## config.mk

```make
export PLATFORM = ihp-sg13g2
export DESIGN_NAME = vec_mem_arbiter_flat
export DESIGN_NICKNAME = d
export VERILOG_FILES = /design/src/rtl/vec_mem_arbiter_if.sv /design/src/rtl/vec_mem_arbiter.sv /design/src/flat_wrapper.sv
export SDC_FILE = /design/constraint.sdc
export NUM_CORES = 1
export LEC_CHECK = 0
export BUFFER_PORTS_ARGS = -buffer_cell sg13g2_buf_1
export CORE_MARGIN = 20
export CORE_UTILIZATION = 45
export CTS_CLUSTER_SIZE = 4
export DETAILED_ROUTE_END_ITERATION = 8
export GPL_TIMING_DRIVEN = 0
export PLACE_DENSITY = 0.76
export SLEW_MARGIN = 10
export SYNTH_ARGS = -nofsm -noshare
export SYNTH_HDL_FRONTEND = slang
export SYNTH_SLANG_ARGS = --single-unit
```

## constraint.sdc

```tcl
create_clock -name clk_sys -period 1.1 [get_ports clk_sys]
set_input_delay 0.165 -clock clk_sys [delete_from_list [all_inputs] [get_ports clk_sys]]
set_output_delay 0.165 -clock clk_sys [all_outputs]
set_load 0.03 [all_outputs]
```

## src/rtl/vec_mem_arbiter_if.sv

```systemverilog
// Shared bus between the three requesters, the arbiter and the sram byte controller.
// Pure wiring bundle; no logic, no latency.
// Handshake is level request / one-cycle ack on the requester side, strobe / ready pulse on the sram side.
interface vec_mem_arbiter_if #(
  parameter int AW = 25
);
  // loader (ioctl) requester
  logic          ldr_mode;
  logic          ldr_req;
  logic [AW-1:0] ldr_addr;
  logic [7:0]    ldr_din;
  logic          ldr_ack;
  // video fetch requester
  logic          vid_req;
  logic [AW-1:0] vid_addr;
  logic          vid_ack;
  // cpu requester
  logic          cpu_req;
  logic          cpu_we;
  logic [AW-1:0] cpu_addr;
  logic [7:0]    cpu_din;
  logic          cpu_ack;
  // shared read data back to requesters
  logic [7:0]    rdata;
  // sram side
  logic          mem_rd;
  logic          mem_we;
  logic [AW-1:0] mem_addr;
  logic [7:0]    mem_din;
  logic [7:0]    mem_dout;
  logic          mem_ready;

  // arbiter view
  modport slave (
    input  ldr_mode, ldr_req, ldr_addr, ldr_din,
    output ldr_ack,
    input  vid_req, vid_addr,
    output vid_ack,
    input  cpu_req, cpu_we, cpu_addr, cpu_din,
    output cpu_ack,
    output rdata,
    output mem_rd, mem_we, mem_addr, mem_din,
    input  mem_dout, mem_ready
  );

  // requester / sram environment view
  modport master (
    output ldr_mode, ldr_req, ldr_addr, ldr_din,
    input  ldr_ack,
    output vid_req, vid_addr,
    input  vid_ack,
    output cpu_req, cpu_we, cpu_addr, cpu_din,
    input  cpu_ack,
    input  rdata,
    input  mem_rd, mem_we, mem_addr, mem_din,
    output mem_dout, mem_ready
  );
endinterface

```

## src/rtl/vec_mem_arbiter.sv

```systemverilog
// Single-port sram scheduler for loader, video and cpu; one op in flight, video ahead of cpu with a starvation guard.
// Latency: req seen in IDLE at cycle N -> strobe at N+1 -> ack one cycle after mem_ready.
// Backpressure: requesters hold req until ack; no new grant in an ack cycle. Optional stats ports under VEC_ARB_STATS_EN.
module vec_mem_arbiter #(
  parameter int AW         = 25,
  parameter int STARVE_MAX = 4
) (
  input  logic             clk_sys,
  input  logic             reset,
  vec_mem_arbiter_if.slave bus
`ifdef VEC_ARB_STATS_EN
  ,
  output logic [15:0]      stat_cpu_max_wait,
  output logic [15:0]      stat_vid_grants
`endif
);

  typedef enum logic [1:0] {IDLE, ISSUE, WAIT} state_t;
  typedef enum logic [1:0] {OWN_NONE, OWN_LDR, OWN_VID, OWN_CPU} owner_t;

  localparam logic [3:0] STARVE_LIM = 4'(STARVE_MAX);

  state_t        state_q, state_d;
  owner_t        owner_q, grant;
  logic          we_q;
  logic [3:0]    starve_q;
  logic          starve_full;
  logic          ack_busy;
  logic [AW-1:0] sel_addr;
  logic [7:0]    sel_din;
  logic          sel_we;

  assign starve_full = (starve_q == STARVE_LIM);
  // The acked requester still holds req during its ack cycle, so nothing is granted then.
  assign ack_busy    = bus.ldr_ack | bus.vid_ack | bus.cpu_ack;

  // State register.
  always_ff @(posedge clk_sys) begin
    if (reset) state_q <= IDLE;
    else       state_q <= state_d;
  end

  // Arbitration in IDLE, sequencing IDLE -> ISSUE -> WAIT -> IDLE, and request mux.
  always_comb begin
    state_d  = state_q;
    grant    = OWN_NONE;
    sel_addr = '0;
    sel_din  = '0;
    sel_we   = 1'b0;
    case (state_q)
      IDLE: begin
        if (!ack_busy) begin
          if (bus.ldr_mode) begin
            if (bus.ldr_req) grant = OWN_LDR;
          end else if (bus.vid_req && !(bus.cpu_req && starve_full)) begin
            grant = OWN_VID;
          end else if (bus.cpu_req) begin
            grant = OWN_CPU;
          end
        end
        if (grant != OWN_NONE) state_d = ISSUE;
      end
      ISSUE:   state_d = WAIT;
      WAIT:    if (bus.mem_ready) state_d = IDLE;
      default: state_d = IDLE;
    endcase
    case (grant)
      OWN_LDR: begin
        sel_addr = bus.ldr_addr;
        sel_din  = bus.ldr_din;
        sel_we   = 1'b1;
      end
      OWN_VID: begin
        sel_addr = bus.vid_addr;
      end
      OWN_CPU: begin
        sel_addr = bus.cpu_addr;
        sel_din  = bus.cpu_din;
        sel_we   = bus.cpu_we;
      end
      default: ;
    endcase
  end

  // Latch the granted op, strobe during ISSUE, and return ack/read data on completion.
  always_ff @(posedge clk_sys) begin
    if (reset) begin
      owner_q      <= OWN_NONE;
      we_q         <= 1'b0;
      bus.mem_rd   <= 1'b0;
      bus.mem_we   <= 1'b0;
      bus.mem_addr <= '0;
      bus.mem_din  <= '0;
      bus.ldr_ack  <= 1'b0;
      bus.vid_ack  <= 1'b0;
      bus.cpu_ack  <= 1'b0;
      bus.rdata    <= '0;
    end else begin
      bus.mem_rd  <= 1'b0;
      bus.mem_we  <= 1'b0;
      bus.ldr_ack <= 1'b0;
      bus.vid_ack <= 1'b0;
      bus.cpu_ack <= 1'b0;
      if (grant != OWN_NONE) begin
        owner_q      <= grant;
        we_q         <= sel_we;
        bus.mem_addr <= sel_addr;
        bus.mem_din  <= sel_din;
        bus.mem_rd   <= !sel_we;
        bus.mem_we   <= sel_we;
      end
      if (state_q == WAIT && bus.mem_ready) begin
        case (owner_q)
          OWN_LDR: bus.ldr_ack <= 1'b1;
          OWN_VID: bus.vid_ack <= 1'b1;
          OWN_CPU: bus.cpu_ack <= 1'b1;
          default: ;
        endcase
        if (!we_q) bus.rdata <= bus.mem_dout;
      end
    end
  end

  // Count video grants that bypass a waiting cpu; cleared once the cpu is served or stops asking.
  always_ff @(posedge clk_sys) begin
    if (reset) begin
      starve_q <= '0;
    end else if (state_q == IDLE) begin
      if (grant == OWN_CPU || !bus.cpu_req) starve_q <= '0;
      else if (grant == OWN_VID && !starve_full) starve_q <= starve_q + 4'd1;
    end
  end

`ifdef VEC_ARB_STATS_EN
  logic [15:0] cpu_wait_cnt;

  // Track the longest cpu wait (cycles req high before ack) and total video grants.
  always_ff @(posedge clk_sys) begin
    if (reset) begin
      cpu_wait_cnt      <= '0;
      stat_cpu_max_wait <= '0;
      stat_vid_grants   <= '0;
    end else begin
      if (bus.cpu_ack) begin
        if (cpu_wait_cnt > stat_cpu_max_wait) stat_cpu_max_wait <= cpu_wait_cnt;
        cpu_wait_cnt <= '0;
      end else if (bus.cpu_req) begin
        if (cpu_wait_cnt != 16'hFFFF) cpu_wait_cnt <= cpu_wait_cnt + 16'd1;
      end else begin
        cpu_wait_cnt <= '0;
      end
      if (grant == OWN_VID) stat_vid_grants <= stat_vid_grants + 16'd1;
    end
  end
`endif

endmodule
```

## src/flat_wrapper.sv

```systemverilog
// flat-port wrapper written by rule: the top's interface ports become plain ports
module vec_mem_arbiter_flat 
#(
  parameter int AW         = 25,
  parameter int STARVE_MAX = 4
)
  (clk_sys, reset, bus_ldr_mode, bus_ldr_req, bus_ldr_addr, bus_ldr_din, bus_ldr_ack, bus_vid_req, bus_vid_addr, bus_vid_ack, bus_cpu_req, bus_cpu_we, bus_cpu_addr, bus_cpu_din, bus_cpu_ack, bus_rdata, bus_mem_rd, bus_mem_we, bus_mem_addr, bus_mem_din, bus_mem_dout, bus_mem_ready);
  vec_mem_arbiter_if #(.AW(AW)) bus_i ();
  input  logic clk_sys;
  input  logic reset;
  input wire logic [$bits(bus_i.ldr_mode)-1:0] bus_ldr_mode;
  input wire logic [$bits(bus_i.ldr_req)-1:0] bus_ldr_req;
  input wire logic [$bits(bus_i.ldr_addr)-1:0] bus_ldr_addr;
  input wire logic [$bits(bus_i.ldr_din)-1:0] bus_ldr_din;
  output wire logic [$bits(bus_i.ldr_ack)-1:0] bus_ldr_ack;
  input wire logic [$bits(bus_i.vid_req)-1:0] bus_vid_req;
  input wire logic [$bits(bus_i.vid_addr)-1:0] bus_vid_addr;
  output wire logic [$bits(bus_i.vid_ack)-1:0] bus_vid_ack;
  input wire logic [$bits(bus_i.cpu_req)-1:0] bus_cpu_req;
  input wire logic [$bits(bus_i.cpu_we)-1:0] bus_cpu_we;
  input wire logic [$bits(bus_i.cpu_addr)-1:0] bus_cpu_addr;
  input wire logic [$bits(bus_i.cpu_din)-1:0] bus_cpu_din;
  output wire logic [$bits(bus_i.cpu_ack)-1:0] bus_cpu_ack;
  output wire logic [$bits(bus_i.rdata)-1:0] bus_rdata;
  output wire logic [$bits(bus_i.mem_rd)-1:0] bus_mem_rd;
  output wire logic [$bits(bus_i.mem_we)-1:0] bus_mem_we;
  output wire logic [$bits(bus_i.mem_addr)-1:0] bus_mem_addr;
  output wire logic [$bits(bus_i.mem_din)-1:0] bus_mem_din;
  input wire logic [$bits(bus_i.mem_dout)-1:0] bus_mem_dout;
  input wire logic [$bits(bus_i.mem_ready)-1:0] bus_mem_ready;
  assign bus_i.ldr_mode = bus_ldr_mode;
  assign bus_i.ldr_req = bus_ldr_req;
  assign bus_i.ldr_addr = bus_ldr_addr;
  assign bus_i.ldr_din = bus_ldr_din;
  assign bus_ldr_ack = bus_i.ldr_ack;
  assign bus_i.vid_req = bus_vid_req;
  assign bus_i.vid_addr = bus_vid_addr;
  assign bus_vid_ack = bus_i.vid_ack;
  assign bus_i.cpu_req = bus_cpu_req;
  assign bus_i.cpu_we = bus_cpu_we;
  assign bus_i.cpu_addr = bus_cpu_addr;
  assign bus_i.cpu_din = bus_cpu_din;
  assign bus_cpu_ack = bus_i.cpu_ack;
  assign bus_rdata = bus_i.rdata;
  assign bus_mem_rd = bus_i.mem_rd;
  assign bus_mem_we = bus_i.mem_we;
  assign bus_mem_addr = bus_i.mem_addr;
  assign bus_mem_din = bus_i.mem_din;
  assign bus_i.mem_dout = bus_mem_dout;
  assign bus_i.mem_ready = bus_mem_ready;
  vec_mem_arbiter #(.AW(AW), .STARVE_MAX(STARVE_MAX)) u_core (.clk_sys(clk_sys), .reset(reset), .bus(bus_i));
endmodule
```

### Word-level counts from Yosys, hierarchy flattened

Index checks and enable logic that the tools add are counted.
Widths: inputs -> output; s select.

| storage, ports and cells | value |
|---|---|
| output and inout port bits | 46 |
| RAM bits | 0 |
| word-level logic and storage cells | 65 |
| bits in registers | 55 |
| latch bits | 0 |
| input bits | 107 |
| bits in read-only memories | 0 |
| memories kept | 0 |

| operators by class | value |
|---|---|
| div/mod/pow operators | 0 |
| muxes and demuxes | 18 |
| add/sub/neg operators | 1 |
| equality and inequality tests | 11 |
| bitwise logic cells | 5 |
| reduce and logical (&&, ||, !) cells | 18 |
| $lt $le $gt $ge | 0 |
| shifts and indexed selects | 0 |
| multipliers | 0 |

Operators by type and width:

| cell | number |
|---|---|
| $pmux 25 s3 | 1 |
| $mux 2 | 8 |
| $pmux 8 s2 | 1 |
| $eq 2x2->1 const B | 5 |
| $mux 4 | 2 |
| $eq 2x1->1 const B | 3 |
| $pmux 2 s3 | 1 |
| $reduce_and 2->1 | 3 |
| $reduce_bool 2->1 | 3 |
| $add 4x1->4 const B | 1 |
| $eq 4x3->1 const B | 1 |
| $logic_and 1x1->1 | 4 |
| $logic_not 1->1 | 4 |
| $mux 1 | 4 |
| $reduce_or 2->1 | 2 |
| $not 1->1 | 3 |
| $logic_not 2->1 | 1 |
| $ne 2x1->1 const B | 1 |
| $ne 2x2->1 const B | 1 |
| $or 1x1->1 | 2 |
| $pmux 1 s2 | 1 |
| $logic_or 1x1->1 | 1 |

### Depth between registers and ports, before layout

Gate-level depths: netlist of run 1.

| depth | value |
|---|---|
| depth after elaboration | 13 |
| depth in mapped cells | 8 |
| gate-level depth less buffers | 5 |

### Least setup slack after synthesis of run 1

OpenSTA, ideal clock, no wires.

| path | value |
|---|---|
| path kind | reg2reg |
| start | register u_core.bus.cpu_ack (netlist name) |
| end | register u_core.bus.mem_addr[10] (netlist name) |
| arrival time | 991 ps |
| setup slack | -12 ps |
| period minus slack after synthesis | 1112 ps |
| required time | 979 ps |
| path buffers | 1 |
| library setup time | 121 ps |
| stages on the path, launching flop included | 7 |
| cells stage by stage | dfrbpq_1 > nor4_2 > nand3_1 > a21oi_2 > buf_8 > a221oi_1 > nor2_1 |

| between the ends | value |
|---|---|
| longest elaborated chain between the ends | 6 |
| elaborated cells between the ends (all ways) | 9 |
| those cells by class | eq/ne (3); mux (4); bitwise (1); reduce/logical (1) |

Ends and longest elaborated chain:

| what | line | text |
|---|---|---|
| $or 1x1->1 * | vec_mem_arbiter.sv:35 | `assign ack_busy = bus.ldr_ack \| bus.vid_ack \| bus.cpu_ack;` |
| $mux 2 * | vec_mem_arbiter.sv:52 | `if (!ack_busy) begin` |
| $mux 2 * (2 in series) | vec_mem_arbiter.sv:50 | `case (state_q)` |
| $eq 2x2->1 / $eq 2x1->1 (equally long branches) | vec_mem_arbiter.sv:67 | `case (grant)` |
| $pmux 25 s3 | vec_mem_arbiter.sv:67 |  |

Every way passes the cells marked *; elsewhere a longest branch is shown, timed or not. The select of a mux whose other input is x is not followed.
A chain may end at the register's enable or synchronous reset.

### Final worst setup path of run 1

| path | value |
|---|---|
| start | register u_core.bus.cpu_ack (netlist name) |
| end | register u_core.bus.mem_addr[5] (netlist name) |

| between the ends | value |
|---|---|
| longest elaborated chain between the ends | 6 |
| elaborated cells between the ends (all ways) | 9 |
| those cells by class | eq/ne (3); mux (4); bitwise (1); reduce/logical (1) |

Ends and longest elaborated chain:

| what | line |
|---|---|
| $or 1x1->1 * | vec_mem_arbiter.sv:35 |
| $mux 2 * | vec_mem_arbiter.sv:52 |
| $mux 2 * (2 in series) | vec_mem_arbiter.sv:50 |
| $eq 2x2->1 / $eq 2x1->1 (equally long branches) | vec_mem_arbiter.sv:67 |
| $pmux 25 s3 | vec_mem_arbiter.sv:67 |

Marks and branches as above.

==> impl_metrics.yaml, run 1 <==
drt:
  post_drt_wl_per_cell_um: 25.9
  drtIter0Drc: 222
  drc: 0
  vias_per_cell: 5.50
  dr.pass1.iters: 4
  routed_wl_um: 16000
  vias: 3405
  drtAntennaViolNets: 0
power_and_ir_drop:
  peakVddDrop_mv: 11.2
  cellPowerDensity_nw_per_um2: 602
  p_leak_nw: 270
grt:
  grt_first_pass_wirelength_um: 22900
  gr-usage-all-layers_pct: 9.40
  grt_pass1_vias: 3334
  overflow: 0
  antenna_found_initial: 0
  grt_max_degree: 9
min_path:
  min-delay-start: "bus_mem_dout[0]"
  whs_path_depth: 3
  hold_class: "in -> reg"
timing:
  skew_ps: 6.11
  drv_fanout: 0
  worstMarginPinSlew_ps: 221
  setup_viol: 38
  fmax_ghz: 0.789
  rsz0062_at_grt: "yes"
  relSlewSlack_pct: 91.2
  slew_viol_final: 0
  hold_violations: 0
  setup_tns_ps: -3710
  fin_ws_ps: -168
  period_minus_slack_ps: 1270
  final.period_utilization_pct: 115
clocking:
  clockBufferDepth: 2
  holdBufCountCts: 0
  cts_made_buffers: 9
  cts.clk_slew.worst_paths_ps: 50
  root_buffer: "buf_4"
  ctsHtreeMaxLevel: 3
  cts_num_sinks: 55
  clock_latency_ps: 230
  cts_tree: "done"
run:
  maxCapViolations: 0
synth:
  synth-simple-area-share_pct: 18.6
  yosysUniqueCellTypes: 29
  yosysMostFrequentCell: "o21ai_1"
  synthFlopType: "dfrbpq_1"
  yosysWarnings: 1
  synth_top_area_share_pct: 50.5
  synth_seq_cells: 55
  synthCells: 332
  yosysTopAreaCell: "dfrbpq_1"
  ys_top_cells_by_count: "66 x o21ai_1, 63 x nor2_1, 55 x dfrbpq_1"
  synthMuxAreaShare_pct: 0
  yosysSeqAreaShare_pct: 50.5
  netlist_area_um2: 5330
  synthXorXnorAreaFrac_pct: 0
  synth.area.top_cells: "dfrbpq_1 51%, o21ai_1 11%, nor2_1 8.6%"
  syn_area_per_cell_um2: 16.1
  synth-compound-area-share_pct: 24.4
  synth_comb_area_leader: "compound AO/OA/AOI/OAI gates"
critical_path:
  r2r_cells: 9
  worstSetupPathType: "reg -> reg"
  crit_start: "u_core.bus.cpu_ack$_SDFF_PP0_"
  worstSetupEndpointType: "flop"
  r2r-end: "u_core.bus.mem_addr[5]$_SDFFE_PP0P_"
  crit_arrival_ps: 1370
  worstPathMaxFanout: 8
  cp.required_ps: 1200
  r2r_slack_ps: -170
  critPathLaunchType: "flop"
  cp-endpoint: "u_core.bus.mem_addr[5]$_SDFFE_PP0P_"
  worstReg2RegStart: "u_core.bus.cpu_ack$_SDFF_PP0_"
cells_and_area:
  antenna_cells: 0
  layout-drive-gt1-share_pct: 11.0
  layout.nets: 721
  fill_cells: 569
  area_delta_synth_final_pct: 49.9
  fin_util_pct: 69.6
outcome:
  violations: "setup timing"
  status: "finished, violations left"
die:
  row_count: 28
  core_um2: 11500
  die_h_um: 149
  tapCellCount: 0
  start_util_pct: 46.4
  die_width_um: 149
  dieArea_um2: 22200
  ios: 153
placement:
  port_buffers: 152
  place.gp.congestion: 0.548
  dpl.hpwl_um: 12600
==> layout make-up <==
type                       count  area, um^2  share of cell area, %
buffer                        23         379                   4.75
sequential                    55        2700                   33.8
timing repair buffer         218        1950                   24.4
clock inverter                 1        5.44                 0.0681
clock buffer                  15         174                   2.18
multi-input combinational    245        2340                   29.3
inverter                       7        38.1                  0.477
tie                           55         399                   5.00
==> cells by family (layout without fill, tap and decap cells) <==
logic type             count (synthesis)  after routing
and+or+nand+nor                      119            119
buffers and inverters                 31            264
other                                  1             55
DFF                                   55             55
AOI/OAI and AO/OA                    126            126
==> worst max-delay path, cell delays in order (launching register included) <==
cell and delay [ps]:
dfrbpq_2 200, nor4_2 170, buf_1 110, nand3_1 130, a21oi_2 100, buf_8 110
buf_16 70, buf_16 70, a221oi_1 90, nor2_1 90
==> timing repair <==
item | 4_1_cts | 5_1_grt
gates resized for setup | 57 | 17
setup buffers | 38 | 11
pin swaps | 58 | 28
endpoints found under the setup margin | 38 | 46
==> placed cells by master, fill, tap and decap left out, types with 6 or more instances in the layout <==
cell / instances
buf_16: 9
buf_2: 13
a221oi_1: 25
and2_1: 6
buf_8: 12
tiehi: 55
buf_1: 211
inv_1: 8
a22oi_1: 8
buf_4: 11
a21oi_2: 6
nand2_1: 20
nor2_1: 57
a21oi_1: 20
dfrbpq_1: 50
nor2_2: 7
o21ai_1: 66
==> stage by stage <==
step	setup slack [ps]	hold WS (ps)	std cells	instance area (um^2)	total power, mW
after floorplan	17.6	253	386	5720	3.48
after global placement	-308	259	538	6830	3.75
after detailed placement	-447	262	560	6990	3.80
after CTS	-103	85.9	612	7830	4.77
after global routing	-216	75.9	619	7990	4.97
final	-168	100	619	7990	4.81
==> where the power goes <==
group / switching [mW] / internal, mW / total, mW
sequential: 0.0571 / 2.90 / 2.96
combinational: 0.578 / 0.469 / 1.05
clock: 0.443 / 0.366 / 0.810
total: 1.08 / 3.73 / 4.81
==> how the worst min path moves through the flow <==
stage | end | slack, ps
after floorplan | u_core.bus.vid_ack$_SDFF_PP0_ | 250
after global placement | u_core.bus.cpu_ack$_SDFF_PP0_ | 260
after detailed placement | u_core.bus.cpu_ack$_SDFF_PP0_ | 260
after CTS | u_core.bus.rdata[0]$_SDFFE_PP0P_ | 90
after global routing | u_core.bus.rdata[4]$_SDFFE_PP0P_ | 80
final | u_core.bus.rdata[0]$_SDFFE_PP0P_ | 100
==> registers in the layout, indices dropped and copies added (netlist names) <==
register             flops
u_core.bus.mem_rd        1
u_core.bus.cpu_ack       1
u_core.bus.vid_ack       1
u_core.owner_q           2
u_core.bus.ldr_ack       1
u_core.bus.rdata         8
u_core.bus.mem_addr     25
u_core.bus.mem_din       8
u_core.state_q           2
u_core.we_q              1
u_core.bus.mem_we        1
u_core.starve_q          4
==> routing by layer <==
layer | global-route usage (%) | wire [um] | vias up
Metal2 | 23.5 | 8040 | 1534
Metal4 | 0.0212 | 570 | 4
Metal3 | 15.1 | 7380 | 116
Metal1 | - | - | 1751
Metal5 | 0 | 43 | -
(Power assumes the default switching activity.)
==> run 2, diff against run 1 <==
--- a/config.mk
+++ b/config.mk
@@ -5,13 +5,14 @@
 export SDC_FILE = /design/constraint.sdc
 export NUM_CORES = 1
 export LEC_CHECK = 0
+export ABC_AREA = 1
 export BUFFER_PORTS_ARGS = -buffer_cell sg13g2_buf_1
 export CORE_MARGIN = 20
 export CORE_UTILIZATION = 45
 export CTS_CLUSTER_SIZE = 4
 export DETAILED_ROUTE_END_ITERATION = 8
 export GPL_TIMING_DRIVEN = 0
-export PLACE_DENSITY = 0.76
+export PLACE_DENSITY = 0.77
 export SLEW_MARGIN = 10
 export SYNTH_ARGS = -nofsm -noshare
 export SYNTH_HDL_FRONTEND = slang
==> impl_metrics.yaml, run 2 <==
timing:
  rsz0062_at_grt: "yes"
  relSlewSlack_pct: 91.4
  skew_ps: 12.9
  hold_violations: 0
  final.period_utilization_pct: 128
  fmax_ghz: 0.709
  setup_tns_ps: -9770
  slew_viol_final: 0
  fin_ws_ps: -310
  drv_fanout: 0
  period_minus_slack_ps: 1410
  setup_viol: 43
  worstMarginPinSlew_ps: 216
drt:
  drt-metal2-wl_um: 8000
  vias: 3348
  drtIter0Drc: 258
  dr.pass1.iters: 5
  routed_wl_um: 16200
  vias_per_cell: 5.52
  wl_metal4_um: 887
  metal3_length_um: 7290
  drc: 0
  post_drt_wl_per_cell_um: 26.7
  top_layer_used: "Metal5"
  drtAntennaViolNets: 0
placement:
  port_buffers: 152
  place.gp.congestion: 0.606
  dpl.hpwl_um: 12000
  placed_cell_area_um2: 6720
die:
  row_count: 27
  die_h_um: 146
  tapCellCount: 0
  die_width_um: 146
  dieArea_um2: 21300
  start_util_pct: 46.8
  core_um2: 10800
  ios: 153
grt:
  grt_first_pass_wirelength_um: 22500
  grt_max_degree: 9
  gr-usage-all-layers_pct: 9.52
  grt_pass1_vias: 3254
  overflow: 0
  antenna_found_initial: 0
critical_path:
  critPathTopFamily: "simple AND/OR/NAND/NOR gates"
  worstSetupEndpointType: "flop"
  r2r-end: "u_core.bus.mem_din[4]$_SDFFE_PP0P_"
  worstSetupPathType: "reg -> reg"
  crit_buf_inv: 4
  r2r_slack_ps: -310
  crit_chain: "nor2_2, nand3_1, nor2b_1, nand2_1, nand2_2, nand2_2, buf_2, nor2_2, buf_8, buf_16, buf_16, a22oi_1, a21oi_1"
  cp_slowest_stage_delay_ps: 190
  critPathLaunchType: "flop"
  crit_arrival_ps: 1510
  cp.required_ps: 1200
  worstPathMaxFanout: 8
  worstReg2RegStart: "u_core.bus.vid_ack$_SDFF_PP0_"
  worst_path_max_delay_cell: "dfrbpq_2"
  r2r_cells: 13
clocking:
  holdBufCountCts: 0
  cts_made_buffers: 9
  cts.clk_slew.worst_paths_ps: 60
  root_buffer: "buf_4"
  clock_latency_ps: 240
  cts_tree: "done"
  ctsHtreeMaxLevel: 3
  cts_num_sinks: 55
  clockBufferDepth: 2
cells_and_area:
  multi_input_area_um2: 2140
  fill_cells: 488
  reg.largest.list: "u_core.bus.mem_addr (25), u_core.bus.mem_din (8), u_core.bus.rdata (8)"
  seqCellArea_um2: 2700
  final_cell_mix: "197 x buf_1, 55 x tiehi, 50 x dfrbpq_1"
  layout.nets: 708
  antenna_cells: 0
  fin_util_pct: 72.3
  layout_commonest_cell: "buf_1"
  area_delta_synth_final_pct: 54.3
  regMostFlops: "u_core.bus.mem_addr"
  layout-drive-gt1-share_pct: 15.2
  largest_reg_flops: 25
  final_cell_area_um2: 7790
power_and_ir_drop:
  peakVddDrop_mv: 9.02
  cellPowerDensity_nw_per_um2: 663
  p_leak_nw: 246
  total_power_mw: 5.16
synth:
  yosysMostFrequentCell: "dfrbpq_1"
  synth.area.top_cells: "dfrbpq_1 53%, a21oi_1 9.3%, o21ai_1 7.0%"
  yosysUniqueCellTypes: 21
  yosysTopAreaCell: "dfrbpq_1"
  yosysSeqAreaShare_pct: 53.4
  syn_area_per_cell_um2: 15.5
  synthCells: 325
  synthFlopType: "dfrbpq_1"
  netlist_area_um2: 5050
  ys_top_cells_by_count: "55 x dfrbpq_1, 52 x a21oi_1, 39 x nand2_1, 39 x o21ai_1, 32 x a22oi_1"
  yosysWarnings: 1
  synth_top_area_share_pct: 53.4
  synth_seq_cells: 55
outcome:
  violations: "setup timing"
  status: "finished, violations left"
min_path:
  whs_endpoint: "u_core.bus.mem_addr[5]$_SDFFE_PP0P_"
  hold_class: "in -> reg"
  whs_path_depth: 3
  min-delay-start: "bus_ldr_addr[5]"
run:
  maxCapViolations: 0
-- run 2: cell count changes after synthesis, moves of 5 or more --
cell	change
buf_8	-6
nand3_1	+5
a221oi_1	-25
nor2_1	-48
nand2_1	+19
nor2_2	+5
and2_1	-6
buf_2	-6
buf_1	+6
a22oi_1	+24
inv_1	+15
o21ai_1	-27
nor2b_1	+19
a21oi_1	+27
-- run 2: layout make-up --
cell class,instances,area share [%]
multi-input cells,225,27.5
flip-flops and latches,55,34.7
inverters,25,2.00
plain buffers,18,3.29
clock inverters,1,0.0699
tie cells,55,5.13
clock buffers,15,2.24
repair buffers,212,25.0
-- run 2: power by group --
| part | internal, mW | total (mW) | switching (mW) |
|---|---|---|---|
| clock network | 0.366 | 0.805 | 0.439 |
| registers | 3.00 | 3.08 | 0.0865 |
| logic | 0.550 | 1.28 | 0.728 |
| total | 3.91 | 5.16 | 1.25 |
-- run 2: per-stage QoR --
| step | std cells | setup slack [ps] | hold WS [ps] |
|---|---|---|---|
| 3_3_place_gp | 531 | -200 | 263 |
| 3_5_place_dp | 550 | -532 | 268 |
| 2_1_floorplan | 379 | -71.6 | 218 |
| 5_1_grt | 606 | -382 | 109 |
| 6_report | 606 | -310 | 127 |
| 4_1_cts | 598 | -199 | 129 |
-- run 2: kinds of logic after synthesis --
| kind of cell | Yosys count | share of synthesized area (%) |
|---|---|---|
| other cells | 1 | 0.144 |
| compound gates | 123 | 23.2 |
| xor+xnor | 2 | 0.575 |
| buf+inv | 44 | 6.08 |
| simple gates | 100 | 16.6 |
| flops | 55 | 53.4 |
-- run 2: repair_timing --
| item | 4_1_cts | 5_1_grt |
|---|---|---|
| gates resized for setup | 56 | 44 |
| setup buffers | 37 | 13 |
| pin swaps | 15 | 15 |
| endpoints found under the setup margin | 39 | 47 |
-- run 2: worst max-delay path by stage --
stage                                        startpoint  depth (start not counted)                                    to  slack, ps
after global placement                     bus_ldr_mode                         11    u_core.bus.mem_din[0]$_SDFFE_PP0P_       -200
final                     u_core.bus.vid_ack$_SDFF_PP0_                         13    u_core.bus.mem_din[4]$_SDFFE_PP0P_       -310
after floorplan           u_core.bus.ldr_ack$_SDFF_PP0_                         10  u_core.bus.mem_addr[15]$_SDFFE_PP0P_        -70
after detailed placement                   bus_ldr_mode                         13   u_core.bus.mem_addr[4]$_SDFFE_PP0P_       -530
after global routing      u_core.bus.vid_ack$_SDFF_PP0_                         13   u_core.bus.mem_addr[4]$_SDFFE_PP0P_       -380
after CTS                 u_core.bus.vid_ack$_SDFF_PP0_                         13  u_core.bus.mem_addr[17]$_SDFFE_PP0P_       -200
-- run 2: worst register-to-register path: cells and delay by family, from the launching register on --
kind / cells / stage delay [ps]
buffers and inverters: 4 / 350
AO/OA/AOI/OAI: 2 / 150
AND/OR/NAND/NOR: 7 / 590
flip-flops: 1 / 190
-- run 2: routing by layer --
layer,up-vias,GRT usage [%]
Metal5,-,0
Metal2,1518,23.0
Metal3,148,15.5
Metal1,1676,-
Metal4,6,0.498
==> run 3, diff against run 2 <==
--- a/config.mk
+++ b/config.mk
@@ -8,11 +8,12 @@
 export ABC_AREA = 1
 export BUFFER_PORTS_ARGS = -buffer_cell sg13g2_buf_1
 export CORE_MARGIN = 20
-export CORE_UTILIZATION = 45
+export CORE_UTILIZATION = 41
 export CTS_CLUSTER_SIZE = 4
 export DETAILED_ROUTE_END_ITERATION = 8
 export GPL_TIMING_DRIVEN = 0
-export PLACE_DENSITY = 0.77
+export PLACE_DENSITY = 0.71
+export RECOVER_POWER = 50
 export SLEW_MARGIN = 10
 export SYNTH_ARGS = -nofsm -noshare
 export SYNTH_HDL_FRONTEND = slang
==> impl_metrics.yaml, run 3 (synthesis results as in run 2) <==
power_and_ir_drop:
  cellPowerDensity_nw_per_um2: 665
  p_int_mw: 3.94
  power.switching_mw: 1.24
  seqPwrFrac_pct: 59.5
  swShare_pct: 23.9
  peakVddDrop_mv: 6.65
  p_clk_share_pct: 15.5
  comb_power_share_pct: 25.0
  p_leak_nw: 287
clocking:
  ctsHtreeMaxLevel: 3
  cts.clk_slew.worst_paths_ps: 50
  clockBufferDepth: 2
  cts_tree: "done"
  cts_made_buffers: 9
  cts_num_sinks: 55
  clock_latency_ps: 230
  root_buffer: "buf_4"
placement:
  placed_cell_area_um2: 6720
  place.gp.congestion: 0.609
  dpl.hpwl_um: 12500
  port_buffers: 152
  dpl.cell_count: 550
drt:
  drtIter0Drc: 116
  drt-metal2-wl_um: 7400
  drtAntennaViolNets: 0
  routed_wl_um: 15500
  vias: 3142
  drc: 0
  metal3_length_um: 7780
  dr.pass1.iters: 4
  wl_metal4_um: 355
  vias_per_cell: 5.20
  post_drt_wl_per_cell_um: 25.7
timing:
  relSlewSlack_pct: 91.7
  rsz0062_at_grt: "yes"
  slew_viol_final: 0
  hold_violations: 0
  setup_viol: 42
  drv_fanout: 0
  period_minus_slack_ps: 1340
  fin_ws_ps: -241
  fmax_ghz: 0.746
  skew_ps: 6.74
  final.period_utilization_pct: 122
  worstMarginPinSlew_ps: 209
critical_path:
  crit_arrival_ps: 1440
  worstSetupPathType: "reg -> reg"
  worstSetupEndpointType: "flop"
  worstPathMaxFanout: 8
  critPathLaunchType: "flop"
  cp.required_ps: 1200
die:
  row_count: 28
  dieArea_um2: 22800
  tapCellCount: 0
  core_um2: 11700
  die_h_um: 151
  die_width_um: 151
  start_util_pct: 43.2
  ios: 153
cells_and_area:
  area_delta_synth_final_pct: 54.1
  layout_commonest_cell: "buf_1"
  final_cell_area_um2: 7780
  antenna_cells: 0
  reg.largest.list: "u_core.bus.mem_addr (25), u_core.bus.mem_din (8), u_core.bus.rdata (8)"
  layout.nets: 706
  regMostFlops: "u_core.bus.mem_addr"
  largest_reg_flops: 25
  final_cell_mix: "196 x buf_1, 55 x tiehi, 50 x dfrbpq_1"
  layout-drive-gt1-share_pct: 13.9
  final_cells: 604
run:
  maxCapViolations: 0
outcome:
  violations: "setup timing"
  status: "finished, violations left"
grt:
  gr-usage-all-layers_pct: 9.01
  overflow: 0
  grt_max_degree: 9
  grt_pass1_vias: 3210
  antenna_found_initial: 0
  grt_first_pass_wirelength_um: 22300
min_path:
  hold_class: "in -> reg"
[run 3: changes by cell type in the layout (fill, tap and decap cells not counted), sizes merged]
cell,delta
buf,-2
[run 3: critical path: stages, from the launching register on]
cell and delay, ps:
dfrbpq_2 200, nor2_2 60, nand3_1 90, nor2b_1 100
nand2_1 80, nand2_2 60, nand2_2 80, buf_1 90
nand2_2 70, inv_4 40, nor2_2 70, inv_4 40
buf_8 80, buf_16 70, a22oi_1 70
[run 3: cell type report]
cell class	count	area, um^2
fillers	633	3900
flip-flops and latches	55	2700
multi-input cells	225	2120
repair buffers	211	1990
tie cells	55	399
plain buffers	17	240
clock buffers	15	174
inverters	25	151
clock inverters	1	5.44
[run 3: per-layer routing]
| layer | GRT usage [%] | part of all wire, % | vias up |
|---|---|---|---|
| Metal3 | 15.6 | 50 | 76 |
| Metal4 | 0 | 2.3 | 0 |
| Metal1 | - | - | 1665 |
| Metal5 | 0 | 0 | - |
| Metal2 | 20.9 | 48 | 1401 |
[run 3: repair_timing]
item | CTS | global route
setup endpoints to repair | 41 | 46
pin swaps | 20 | 26
setup buffers | 43 | 10
hold buffers | 0 | 0
gates resized for setup | 66 | 29
[run 3: through the flow]
step / utilization (%) / worst slack (ps) / setup TNS (ps) / hold WS (ps) / total power, mW
3_5_place_dp: 57.5 / -504 / -14360 / 262 / 4.08
4_1_cts: 65.1 / -220 / -6920 / 119 / 5.09
2_1_floorplan: - / -71.6 / -1190 / 218 / 3.70
6_report: 66.6 / -241 / -7820 / 131 / 5.17
3_3_place_gp: 56.3 / -246 / -7790 / 260 / 4.02
5_1_grt: 66.6 / -337 / -12250 / 109 / 5.38
[run 3: path summary, 6_finish.rpt]
check                                      start                                    to  slack [ps]  depth (start not counted)
setup / recovery   u_core.bus.vid_ack$_SDFF_PP0_  u_core.bus.mem_addr[17]$_SDFFE_PP0P_        -240                         14
hold / removal                   bus_ldr_addr[9]   u_core.bus.mem_addr[9]$_SDFFE_PP0P_         130                          3
setup reg to reg   u_core.bus.vid_ack$_SDFF_PP0_  u_core.bus.mem_addr[17]$_SDFFE_PP0P_        -240                         14
hold reg to reg   u_core.owner_q[0]$_SDFFE_PP0P_         u_core.bus.vid_ack$_SDFF_PP0_         280                          1
[run 3: power by group through the flow]
stage          Sequential [mW]  Combinational [mW]  Clock [mW]
3_3_place_gp              3.10               0.921           0
3_5_place_dp              3.11               0.968           0
2_1_floorplan             3.27               0.429           0
5_1_grt                   3.09                1.39       0.894
4_1_cts                   3.07                1.20       0.818
6_report                  3.08                1.30       0.802
